<file path="config.mk">
export PLATFORM = asap7
export DESIGN_NAME = fu_div_flat
export DESIGN_NICKNAME = d
export VERILOG_FILES = /design/src/rtl/fu_div_pkg.sv /design/src/rtl/fu_div_if.sv /design/src/rtl/fu_div_step.sv /design/src/rtl/fu_div.sv /design/src/flat_wrapper.sv
export SDC_FILE = /design/constraint.sdc
export NUM_CORES = 1
export LEC_CHECK = 0
export ABC_AREA = 1
export CAP_MARGIN = 0
export CORE_MARGIN = 2
export CORE_UTILIZATION = 51
export CORNER = BC
export DETAILED_ROUTE_END_ITERATION = 10
export DONT_BUFFER_PORTS = 1
export PLACE_DENSITY = 0.69
export SYNTH_ARGS = -nofsm -noshare
export SYNTH_HDL_FRONTEND = slang
export SYNTH_SLANG_ARGS = --single-unit
export TNS_END_PERCENT = 50
</file>
<file path="constraint.sdc">
# times in ps, capacitances in fF
create_clock -name clk -period 650 [get_ports clk]
set_clock_uncertainty 5 [all_clocks]
set_input_delay 97.5 -clock clk [delete_from_list [all_inputs] [get_ports clk]]
set_output_delay 97.5 -clock clk [all_outputs]
set_load 1 [all_outputs]
</file>
<file path="src/rtl/fu_div_pkg.sv">
// Shared definitions for the RV32M iterative divide unit: op encodings,
// FSM state type and the write-back scheduling constants.
package div_pkg;

  localparam logic [1:0] DIV_OP_DIV  = 2'b00;
  localparam logic [1:0] DIV_OP_DIVU = 2'b01;
  localparam logic [1:0] DIV_OP_REM  = 2'b10;
  localparam logic [1:0] DIV_OP_REMU = 2'b11;

  typedef enum logic [1:0] {
    IDLE,
    CALC,
    FIX
  } div_state_e;

  // Issue-to-result latency, and the write-back slot the control unit reads at.
  localparam int unsigned DIV_LATENCY = 17;
  localparam int unsigned DIV_SLOT    = 24;

endpackage

</file>
<file path="src/rtl/fu_div_if.sv">
// Issue/result bundle between the control unit (master) and the divider (slave).
interface fu_div_if #(
  parameter int unsigned XLEN = 32
);

  logic            EN;
  logic [1:0]      op;
  logic [XLEN-1:0] A;
  logic [XLEN-1:0] B;
  logic [XLEN-1:0] res;
  logic            finish;
  logic            busy;

  modport master (
    output EN, op, A, B,
    input  res, finish, busy
  );

  modport slave (
    input  EN, op, A, B,
    output res, finish, busy
  );

endinterface

</file>
<file path="src/rtl/fu_div_step.sv">
// One combinational restoring-division step on {remainder, quotient}.
module div_step #(
  parameter int unsigned XLEN = 32
) (
  input  logic [XLEN:0]   rem_in,
  input  logic [XLEN-1:0] quo_in,
  input  logic [XLEN:0]   dvs,
  output logic [XLEN:0]   rem_out,
  output logic [XLEN-1:0] quo_out
);

  logic [XLEN+1:0] shifted;
  logic [XLEN+1:0] diff;

  // One extra bit on the trial subtract so its MSB is a clean borrow flag.
  always_comb begin
    shifted = {rem_in, quo_in[XLEN-1]};
    diff    = shifted - {1'b0, dvs};
    if (diff[XLEN+1]) begin
      rem_out = shifted[XLEN:0];
      quo_out = {quo_in[XLEN-2:0], 1'b0};
    end else begin
      rem_out = diff[XLEN:0];
      quo_out = {quo_in[XLEN-2:0], 1'b1};
    end
  end

endmodule

</file>
<file path="src/rtl/fu_div.sv">
// Fixed-latency iterative divider for DIV/DIVU/REM/REMU; BITS_PER_CYC
// quotient bits per cycle, result held in res until the next completion.
module fu_div
  import div_pkg::*;
#(
  parameter int unsigned XLEN         = 32,
  parameter int unsigned BITS_PER_CYC = 2
) (
  input logic     clk,
  input logic     rst,
  fu_div_if.slave dif
);

  localparam int unsigned ITERS = XLEN / BITS_PER_CYC;
  localparam int unsigned CNT_W = (ITERS > 1) ? $clog2(ITERS) : 1;
  localparam logic [CNT_W-1:0] CNT_LAST = CNT_W'(ITERS - 1);

  if (DIV_LATENCY > DIV_SLOT) begin : g_slot_chk
    $error("fu_div: DIV_LATENCY exceeds DIV_SLOT");
  end
  if (XLEN != 32 || (XLEN % BITS_PER_CYC) != 0) begin : g_param_chk
    $error("fu_div: unsupported XLEN/BITS_PER_CYC");
  end

  div_state_e state, state_next;
  logic       start;

  logic [CNT_W-1:0] cnt;
  logic [XLEN:0]    rem;
  logic [XLEN-1:0]  quo;
  logic [XLEN-1:0]  b_mag;
  logic [XLEN-1:0]  a_orig;
  logic             is_rem;
  logic             q_neg;
  logic             r_neg;
  logic             dz;
  logic             ovf;
  logic [XLEN-1:0]  res_q;
  logic             finish_q;

  logic             op_signed;
  logic             op_rem;
  logic [XLEN-1:0]  quo_fix;
  logic [XLEN-1:0]  rem_fix;
  logic [XLEN-1:0]  res_next;

  logic [XLEN:0]    rem_c [0:BITS_PER_CYC];
  logic [XLEN-1:0]  quo_c [0:BITS_PER_CYC];

  assign rem_c[0] = rem;
  assign quo_c[0] = quo;

  for (genvar i = 0; i < BITS_PER_CYC; i++) begin : g_step
    div_step #(.XLEN(XLEN)) u_step (
      .rem_in  (rem_c[i]),
      .quo_in  (quo_c[i]),
      .dvs     ({1'b0, b_mag}),
      .rem_out (rem_c[i+1]),
      .quo_out (quo_c[i+1])
    );
  end

  always_ff @(posedge clk or posedge rst) begin
    if (rst) state <= IDLE;
    else     state <= state_next;
  end

  // A new issue is accepted in IDLE and in the FIX cycle, never during CALC.
  always_comb begin
    state_next = state;
    start      = 1'b0;
    unique case (state)
      IDLE: begin
        start = dif.EN;
        if (dif.EN) state_next = CALC;
      end
      CALC: begin
        if (cnt == CNT_LAST) state_next = FIX;
      end
      FIX: begin
        start      = dif.EN;
        state_next = dif.EN ? CALC : IDLE;
      end
      default: state_next = IDLE;
    endcase
  end

  always_comb begin
    op_signed = (dif.op == DIV_OP_DIV) || (dif.op == DIV_OP_REM);
    op_rem    = (dif.op == DIV_OP_REM) || (dif.op == DIV_OP_REMU);
  end

  always_comb begin
    quo_fix = q_neg ? ('0 - quo) : quo;
    rem_fix = XLEN'(r_neg ? ({(XLEN+1){1'b0}} - rem) : rem);
    if (dz) begin
      quo_fix = '1;
      rem_fix = a_orig;
    end else if (ovf) begin
      quo_fix = {1'b1, {(XLEN-1){1'b0}}};
      rem_fix = '0;
    end
    res_next = is_rem ? rem_fix : quo_fix;
  end

  // Result write-back in FIX and operand latch for a new issue share one
  // edge; non-blocking updates keep the old operation's values for res.
  always_ff @(posedge clk or posedge rst) begin
    if (rst) begin
      cnt      <= '0;
      rem      <= '0;
      quo      <= '0;
      b_mag    <= '0;
      a_orig   <= '0;
      is_rem   <= 1'b0;
      q_neg    <= 1'b0;
      r_neg    <= 1'b0;
      dz       <= 1'b0;
      ovf      <= 1'b0;
      res_q    <= '0;
      finish_q <= 1'b0;
    end else begin
      finish_q <= 1'b0;
      if (state == FIX) begin
        res_q    <= res_next;
        finish_q <= 1'b1;
      end
      if (start) begin
        cnt    <= '0;
        rem    <= '0;
        quo    <= (op_signed && dif.A[XLEN-1]) ? ('0 - dif.A) : dif.A;
        b_mag  <= (op_signed && dif.B[XLEN-1]) ? ('0 - dif.B) : dif.B;
        a_orig <= dif.A;
        is_rem <= op_rem;
        q_neg  <= op_signed && (dif.A[XLEN-1] ^ dif.B[XLEN-1]);
        r_neg  <= op_signed && dif.A[XLEN-1];
        dz     <= (dif.B == '0);
        ovf    <= op_signed && (dif.A == {1'b1, {(XLEN-1){1'b0}}}) && (dif.B == '1);
      end else if (state == CALC) begin
        cnt <= cnt + 1'b1;
        rem <= rem_c[BITS_PER_CYC];
        quo <= quo_c[BITS_PER_CYC];
      end
    end
  end

  assign dif.res    = res_q;
  assign dif.finish = finish_q;
  assign dif.busy   = (state != IDLE);

endmodule

</file>
<file path="src/flat_wrapper.sv">
// flat-port wrapper written by rule: the top's interface ports become plain ports
module fu_div_flat import div_pkg::*;
#(
  parameter int unsigned XLEN         = 32,
  parameter int unsigned BITS_PER_CYC = 2
)
  (clk, rst, dif_EN, dif_op, dif_A, dif_B, dif_res, dif_finish, dif_busy);
  fu_div_if #(.XLEN(XLEN)) dif_i ();
  input logic clk;
  input logic rst;
  input wire logic [$bits(dif_i.EN)-1:0] dif_EN;
  input wire logic [$bits(dif_i.op)-1:0] dif_op;
  input wire logic [$bits(dif_i.A)-1:0] dif_A;
  input wire logic [$bits(dif_i.B)-1:0] dif_B;
  output wire logic [$bits(dif_i.res)-1:0] dif_res;
  output wire logic [$bits(dif_i.finish)-1:0] dif_finish;
  output wire logic [$bits(dif_i.busy)-1:0] dif_busy;
  assign dif_i.EN = dif_EN;
  assign dif_i.op = dif_op;
  assign dif_i.A = dif_A;
  assign dif_i.B = dif_B;
  assign dif_res = dif_i.res;
  assign dif_finish = dif_i.finish;
  assign dif_busy = dif_i.busy;
  fu_div #(.XLEN(XLEN), .BITS_PER_CYC(BITS_PER_CYC)) u_core (.clk(clk), .rst(rst), .dif(dif_i));
endmodule
</file>
==> metrics.yaml, run 1 <==
crit_type: "reg -> reg"
layout_common_cells: "402 x INVx1, 293 x NOR2x1, 286 x NAND2x1"
io_buffers: 0
path_clk_slew_ps: 14
grt_pass1_vias: 19595
ant_nets: 0
synth_comb_area_leader: "compound AO/OA/AOI/OAI gates"
async_reset_ff_frac: 1.00
ys_seq_area_frac: 0.227
cts_sinks: 173
synthSimpleGateAreaFrac: 0.284
place.gp.congestion: 0.648
finalNetCount: 2690
fillers: 3021
critical-path-max-stage-delay_ps: 49
place_area_um2: 292
cts-root-buf: "BUFx8"
cts_resized: 0
hold_depth: 1
clockBufferDepth: 2
coreArea_um2: 557
numCtsBuffers: 17
drive_gt1_frac: 0.174
fp-row-count: 87
worstHoldEndpoint: "u_core.a_orig[17]"
synthFlopType: "DFFASRHQNx1"
tightest_slew_ps: 204
fmax_mhz: 1620
status: "completed"
clk_latency_ps: 67
cts_hold_buf: 0
die_h_um: 27.8
avgRoutedWirePerCell_um: 2.72
grt_pass1_wl_um: 11200
grt_setup_unrepaired: "false"
syn-mean-instance-area_um2: 0.114
synthCells: 2519
register_area_um2: 65.6
dieArea_um2: 772
drc: 0
finalHoldViolations: 0
report.final.slew_viol_count: 0
grt_usage: 0.117
min_period_over_period: 0.953
crit_top_cell: "OAI21x1"
reg2reg_from: "u_core.quo[31]"
worstHoldStart: "dif_A[17]"
ys_types: 48
slew_headroom: 0.363
start_kind: "flop"
io_pins: 103
ff2ff_setup_slack_ps: 31
critPathSlowestCell: "DFFASRHQNx1"
worst_setup_path_end_kind: "flop"
area_growth_pct: 4.28
drt_first_pass_iters: 5
finalSetupViolations: 0
syn_area_um2: 288
drt-total-wl_um: 7620
r2r-end: "u_core.rem[31]"
drt-vias-per-instance: 7.87
die_x_um: 27.8
maxCapViolCount: 0
antenna_cells: 0
critPathMaxFanout: 31
cts_max_level: 4
worstPathRequired_ps: 689
synthXorXnorAreaFrac: 0.0909
cts_tree: "built"
cp.arrival_ps: 658
grt_max_degree: 91
fin_crit_ps: 619
final_common_cell: "INVx1"
num_vias: 22081
final_area_um2: 301
setup_tns_ps: 0
reg2reg_depth: 25
ys_warn_count: 1
ys_ff_latch: 173
start_util: 0.518
multiInputGateArea_um2: 193
first_iter_violations: 502
synthAdderAreaFrac: 0.00415
synth_compound_area_frac: 0.290
dp_hpwl_um: 6090
hold_path.class: "in -> reg"
grt.overflow.total: 0
==> how the worst max path moves through the flow <==
stage,startpoint,end,depth (start not counted)
after floorplan,u_core.quo[31],u_core.rem[1],26
after global placement,u_core.quo[31],u_core.rem[26],26
after detailed placement,u_core.quo[31],u_core.rem[6],26
after CTS,u_core.quo[31],u_core.rem[6],26
after global routing,u_core.quo[31],u_core.rem[31],26
final,u_core.quo[31],u_core.rem[31],25
==> state kept, by name (all words and copies together), names as in the netlist, 2 cells and up <==
name / cells
u_core.quo: 32
u_core.cnt: 4
u_core.rem: 33
u_core.b_mag: 32
u_core.state: 2
u_core.a_orig: 32
u_core.dif.res: 32
==> Yosys cell counts, drive strengths merged, types with 11 or more instances <==
master,instances,area (µm²)
OAI21,216,25.2
NAND3,33,5.42
BUF,123,10.8
DFFASRHQN,173,65.6
OAI22,19,2.77
NOR2,314,28.6
AOI21,154,18.0
OA211,18,2.10
XNOR2,29,4.71
NAND2,308,28.2
INV,424,18.9
AO22,16,2.10
OR4,18,1.84
AND2,71,6.33
AO21,229,20.0
AOI22,23,3.35
AND3,74,6.47
XOR2,134,21.5
OA21,66,6.74
AO32,11,1.28
==> cell families after synthesis <==
logic type | count (synthesis)
other | 1
adder cells (fa/ha/maj) | 8
flip-flops | 173
AND/OR/NAND/NOR | 861
AO/OA/AOI/OAI | 766
buffers and inverters | 547
XOR/XNOR | 163
==> worst max-delay path, delay by kind of cell (launching register included) <==
family | cells | cell delay [ps]
simple gates | 12 | 244
flops | 1 | 49
buf+inv | 6 | 140
compound gates | 6 | 96
fa+ha+maj | 1 | 36
==> routing by layer <==
metal | track usage | vias to the layer above | routed length [µm]
M7 | 0 | - | 7
M6 | 0 | 2 | 0
M5 | 0.0235 | 2 | 206
M4 | 0.0317 | 135 | 972
M3 | 0.243 | 1601 | 3790
M2 | 0.269 | 12196 | 2640
M1 | - | 8145 | -
==> cell type report <==
class                   instances  area share
tie cells                     173      0.0252
multi-input cells            1798       0.642
inverters                     424      0.0630
clock inverters                 9     0.00368
repair buffers                 32      0.0103
clock buffers                  23      0.0205
well taps                     174      0.0169
flip-flops and latches        173       0.218
==> stage by stage <==
stage / instances / util / setup slack (ps) / hold slack (ps)
after floorplan: 2691 / - / 122 / 31.3
after CTS: 2794 / 0.538 / 26.8 / 18.2
after global routing: 2806 / 0.540 / 17.0 / 23.9
after detailed placement: 2762 / 0.525 / 31.7 / 33.5
final: 2806 / 0.540 / 30.8 / 25.9
after global placement: 2762 / 0.525 / 41.6 / 33.0
==> repair_timing <==
item                                    in CTS  in global routing
setup buffers                                0                 12
endpoints found under the setup margin       0                 17
hold endpoints to repair                     0                  0
Power of run 1 is left out: the tool's default activity adds up to more than one toggle a clock period on the data nets, which glitch-free logic cannot reach.
==> run 2, diff against run 1 <==
--- a/config.mk
+++ b/config.mk
@@ -8,11 +8,12 @@
 export ABC_AREA = 1
 export CAP_MARGIN = 0
 export CORE_MARGIN = 2
-export CORE_UTILIZATION = 51
+export CORE_UTILIZATION = 35
 export CORNER = BC
 export DETAILED_ROUTE_END_ITERATION = 10
 export DONT_BUFFER_PORTS = 1
-export PLACE_DENSITY = 0.69
+export GPL_ROUTABILITY_DRIVEN = 0
+export SLEW_MARGIN = 20
 export SYNTH_ARGS = -nofsm -noshare
 export SYNTH_HDL_FRONTEND = slang
 export SYNTH_SLANG_ARGS = --single-unit
==> run 2 against run 1 <==
Net effect:
- routed wire length increased by 5.2%
- first-iteration DRC count increased by 3.0%
- fmax increased by 0.74%
- critical path type unchanged
- die area increased by 39%
- sequential share of layout area decreased by 0.20 points
- critical path depth increased by 1
- count of clock-buffer cells in the layout decreased by 5
- hold slack improved by 1.8 ps
- register-to-register slack improved by 5 ps
- global-route usage decreased by 2.9 points
==> metrics.yaml, run 2 (synthesis results as in run 1) <==
status: "completed"
finalHoldViolations: 0  # unchanged
largest_register_ffs: 33  # unchanged
worst_setup_path_end_kind: "flop"
die_x_um: 32.7  # +18%
register_area_um2: 65.6  # unchanged
fp-row-count: 105  # +21%
clk_latency_ps: 65  # -2 ps
num_vias: 22043  # -0.17%
fillers: 3995  # +32%
drt_first_pass_iters: 4  # -1
grt_pass1_vias: 19699  # +0.53%
grt_max_degree: 68  # -25%
fin_crit_ps: 615  # -4.54 ps
hold_depth: 1  # unchanged
cts_max_level: 4  # unchanged
min_period_over_period: 0.946  # -0.00698
path_clk_slew_ps: 13  # about the same
drive_gt1_frac: 0.171  # -0.00283
multiInputGateArea_um2: 193  # about the same
drt-total-wl_um: 8010  # +5.2%
io_buffers: 0  # unchanged
tightest_slew_ps: 217  # +13.3 ps
m4_usage: 0.0244  # -0.00732
drc: 0  # unchanged
numCtsBuffers: 17  # unchanged
m3_usage: 0.180  # -0.0624
cts_tree: "built"
dieArea_um2: 1070  # +39%
first_iter_violations: 517  # +3.0%
reg2reg_depth: 26  # +4.0%
antenna_cells: 0  # unchanged
coreArea_um2: 811  # +46%
setup_tns_ps: 0  # unchanged
grt.overflow.total: 0  # unchanged
grt_setup_unrepaired: "false"
cts_hold_buf: 0  # unchanged
start_kind: "flop"
busiest_layer: "M2"
avgRoutedWirePerCell_um: 2.78  # +2.3%
maxCapViolCount: 0  # unchanged
io_pins: 103  # unchanged
die_h_um: 32.7  # +18%
grt_usage: 0.0883  # -0.0286
ant_nets: 0  # unchanged
cp.arrival_ps: 656  # -2 ps
slew_headroom: 0.321  # -0.0414
finalNetCount: 2681  # -0.33%
finalSetupViolations: 0  # unchanged
worstPathRequired_ps: 691  # +3 ps
regMostFlops: "u_core.rem"
grt_pass1_wl_um: 11700  # +4.4%
start_util: 0.355  # -0.162
dp_hpwl_um: 6450  # +5.9%
area_growth_pct: 5.25
layout_common_cells: "402 x INVx1, 293 x NOR2x1, 286 x NAND2x1"
use_m2: 0.197  # -0.0713
report.final.slew_viol_count: 0  # unchanged
clockBufferDepth: 2  # unchanged
final_common_cell: "INVx1"
fmax_mhz: 1630  # +0.74%
crit_type: "reg -> reg"
hold_path.class: "in -> reg"
drt-vias-per-instance: 7.64  # -2.9%
cts_sinks: 173  # unchanged
cts-root-buf: "BUFx8"
critPathMaxFanout: 18  # -42%
==> run 2: what timing repair did <==
item	in CTS	in global routing
setup buffers	0	0
endpoints found under the setup margin	0	5
hold endpoints to repair	0	0
resized for setup	0	1
==> run 2: stage by stage <==
stage / worst slack [ps] / util / hold slack (ps) / std cells / instance area [µm²]
after global routing: 13.1 / 0.374 / 23.8 / 2886 / 304
final: 35.3 / 0.374 / 27.7 / 2886 / 304
after floorplan: 122 / - / 31.3 / 2691 / 296
after CTS: 28.7 / 0.374 / 24.4 / 2885 / 303
after global placement: 44.9 / 0.364 / 32.8 / 2853 / 295
after detailed placement: 34.6 / 0.364 / 33.4 / 2853 / 295
==> run 2: critical path, cell delays in order, from the launching register on <==
cell and delay, ps:
DFFASRHQNx1 50, INVx1 25, NOR2x1 24, FAx1 36, INVx1 19, NOR2x1 12
OAI21x1 8, OAI21x1 16, AOI21x1 15, OAI21x1 26, NOR3x2 24, NOR2x2 35
BUFx6f 29, NAND2x1 13, NAND2x1 20, XOR2x2 28, NOR2x1 14, AND2x2 20
NAND2x1 8, OAI21x1 20, INVx2 8, NOR2x1 13, OAI21x1 30, NAND2x2 22
BUFx6f 22, NOR2x1 18, OAI21x1 12
==> run 2: final cells by class <==
type	count	share of cell area
tie	173	0.0249
sequential	173	0.216
clock buffer	18	0.0183
clock inverter	14	0.00903
inverter	424	0.0624
tap	263	0.0253
multi-input combinational	1799	0.637
timing repair buffer	22	0.00711
==> run 2: final timing paths <==
check | start | to | slack, ps
max | u_core.quo[31] | u_core.rem[31] | 35
min | dif_A[17] | u_core.a_orig[17] | 28
max reg2reg | u_core.quo[31] | u_core.rem[31] | 35
min reg2reg | u_core.a_orig[14] | u_core.a_orig[14] | 33
max in group asynchronous | rst | u_core.rem[7] | 477
min in group asynchronous | rst | u_core.dif.finish | 34
==> run 2: per-layer routing <==
layer	routed length (µm)	vias up
M6	4	4
M2	2980	12399
M1	-	8129
M7	10	-
M5	308	4
M3	3910	1359
M4	798	148
Power of run 2 is left out for the same reason.
==> run 3, diff against run 2 <==
--- a/config.mk
+++ b/config.mk
@@ -7,12 +7,15 @@
 export LEC_CHECK = 0
 export ABC_AREA = 1
 export CAP_MARGIN = 0
+export CELL_PAD_IN_SITES_DETAIL_PLACEMENT = 1
+export CELL_PAD_IN_SITES_GLOBAL_PLACEMENT = 1
 export CORE_MARGIN = 2
 export CORE_UTILIZATION = 35
 export CORNER = BC
 export DETAILED_ROUTE_END_ITERATION = 10
 export DONT_BUFFER_PORTS = 1
 export GPL_ROUTABILITY_DRIVEN = 0
+export PLACE_DENSITY_LB_ADDON = 0.1
 export SLEW_MARGIN = 20
 export SYNTH_ARGS = -nofsm -noshare
 export SYNTH_HDL_FRONTEND = slang
==> run 3 against run 2 <==
Net effect:
- routed wire length grew 13%
- register-to-register slack lost 7 ps
- hold slack lost 2.8 ps
- non-clock buffer count grew 14
- fmax shrank 1.1%
- core utilization is essentially flat
- final cell count grew 0.45%
- cell area is essentially flat
- largest cell class unchanged
- sequential share of layout area is essentially flat
==> metrics.yaml, run 3 (synthesis results as in run 1) <==
crit_top_cell: "OAI21x1"
dp_hpwl_um: 7390  # +15%
fin_crit_ps: 622  # +7.12 ps
fin_util: 0.374  # about the same
maxCapViolCount: 0  # unchanged
path_clk_slew_ps: 12  # about the same
drive_gt1_frac: 0.176  # +0.00447
min_period_over_period: 0.957  # +0.0110
reg2reg_from: "u_core.quo[31]"
routed-wl-m4_um: 586  # -27%
grt_max_degree: 74  # +8.8%
finalHoldViolations: 0  # unchanged
grt_pass1_wl_um: 13100  # +12%
finalNetCount: 2694  # +0.48%
grt_setup_unrepaired: "false"
fmax_mhz: 1610  # -1.1%
register_area_um2: 65.6  # unchanged
largest_register_ffs: 33  # unchanged
area_growth_pct: 5.21  # about the same
fillers: 5207  # +30%
grt_pass1_vias: 20484  # +4.0%
final_common_cell: "INVx1"
numCtsBuffers: 17  # unchanged
drt_first_pass_iters: 4  # unchanged
cts_tree: "built"
critPathSlowestCell: "DFFASRHQNx1"
coreArea_um2: 811  # unchanged
drt-m2-wl_um: 3750  # +26%
r2r-end: "u_core.rem[27]"
reg2reg_depth: 27  # +3.8%
grt.overflow.total: 0  # unchanged
ff2ff_setup_slack_ps: 28  # -7 ps
antenna_cells: 0  # unchanged
avgRoutedWirePerCell_um: 3.13  # +13%
critical-path-max-stage-delay_ps: 49  # about the same
drt-total-wl_um: 9070  # +13%
start_kind: "flop"
io_buffers: 0  # unchanged
layoutNonFillerInstCount: 2899  # +0.45%
setup_tns_ps: 0  # unchanged
dp_cells: 2867  # +0.49%
clk_latency_ps: 65  # about the same
cts_max_level: 4  # unchanged
critPathMaxFanout: 22  # +4
cts_setup_buffers: 0  # unchanged
cts-root-buf: "BUFx8"
report.final.slew_viol_count: 0  # unchanged
die_h_um: 32.7  # unchanged
status: "completed"
drc: 0  # unchanged
worstPathRequired_ps: 692  # about the same
start_util: 0.355  # unchanged
finalSetupViolations: 0  # unchanged
clockBufferDepth: 2  # unchanged
cp.arrival_ps: 663  # +7 ps
layout_common_cells: "401 x INVx1, 293 x NOR2x1, 286 x NAND2x1"
regMostFlops: "u_core.rem"
drt-vias-per-instance: 7.62  # -0.20%
multiInputGateArea_um2: 193  # about the same
dieArea_um2: 1070  # unchanged
crit_type: "reg -> reg"
worst_setup_path_end_kind: "flop"
grt_usage: 0.101  # +0.0122
cts_resized: 0  # unchanged
die_x_um: 32.7  # unchanged
tightest_slew_ps: 225  # +7.89 ps
fp-row-count: 105  # unchanged
hold_path.class: "in -> async"
ant_nets: 0  # unchanged
critPathLaunch: "u_core.quo[31]"
slew_headroom: 0.297  # -0.0247
io_pins: 103  # unchanged
num_vias: 22099  # +0.25%
wl_m3_um: 4550  # +16%
cts_sinks: 173  # unchanged
first_iter_violations: 447  # -14%
cts_hold_buf: 0  # unchanged
==> run 3: cell count changes in the layout (fill, tap and decap cells not counted) <==
cell,change
NAND2x2,-1
BUFx8,+3
BUFx6f,+2
CKINVDCx5p33,-2
INVx2,+1
INVx3,+1
BUFx3,+12
BUFx2,+3
INVx1,-1
INVx5,-1
CKINVDCx6p67,-4
==> run 3: layout make-up <==
| type | count | share of cell area |
|---|---|---|
| clock buffers | 24 | 0.0207 |
| inverters | 424 | 0.0625 |
| well taps | 263 | 0.0253 |
| multi-input cells | 1798 | 0.637 |
| flip-flops and latches | 173 | 0.216 |
| tie cells | 173 | 0.0249 |
| clock inverters | 8 | 0.00221 |
| repair buffers | 36 | 0.0115 |
==> run 3: through the flow <==
step                      hold slack [ps]  worst slack, ps  area, µm²
final                                25.0             28.2        303
after global routing                 21.5             3.94        303
after CTS                            20.3             35.1        303
after detailed placement             32.8             39.7        296
after global placement               32.6             53.9        296
after floorplan                      31.3              122        296
==> run 3: critical path: cells and delay by family, from the launching register on <==
family                   cells  cell delay [ps]
flip-flops                   1               49
buffers and inverters        6              135
AND/OR/NAND/NOR             13              243
adder cells (fa/ha/maj)      1               36
AO/OA/AOI/OAI                7              114
==> run 3: per-layer routing <==
| layer | GRT usage | vias to the layer above | share of wire |
|---|---|---|---|
| M7 | 0 | - | 0 |
| M5 | 0.0182 | 0 | 0.020 |
| M6 | 0 | 0 | 0 |
| M1 | - | 8156 | - |
| M3 | 0.210 | 961 | 0.50 |
| M2 | 0.237 | 12880 | 0.41 |
| M4 | 0.0210 | 102 | 0.065 |
==> run 3: worst max-delay path by stage <==
stage	end	slack (ps)	cells past startpoint
after floorplan	u_core.rem[1]	122	26
after global placement	u_core.rem[1]	54	27
after detailed placement	u_core.rem[27]	40	27
after CTS	u_core.rem[27]	35	27
after global routing	u_core.rem[29]	4	27
final	u_core.rem[27]	28	27
Power of run 3 is left out for the same reason.
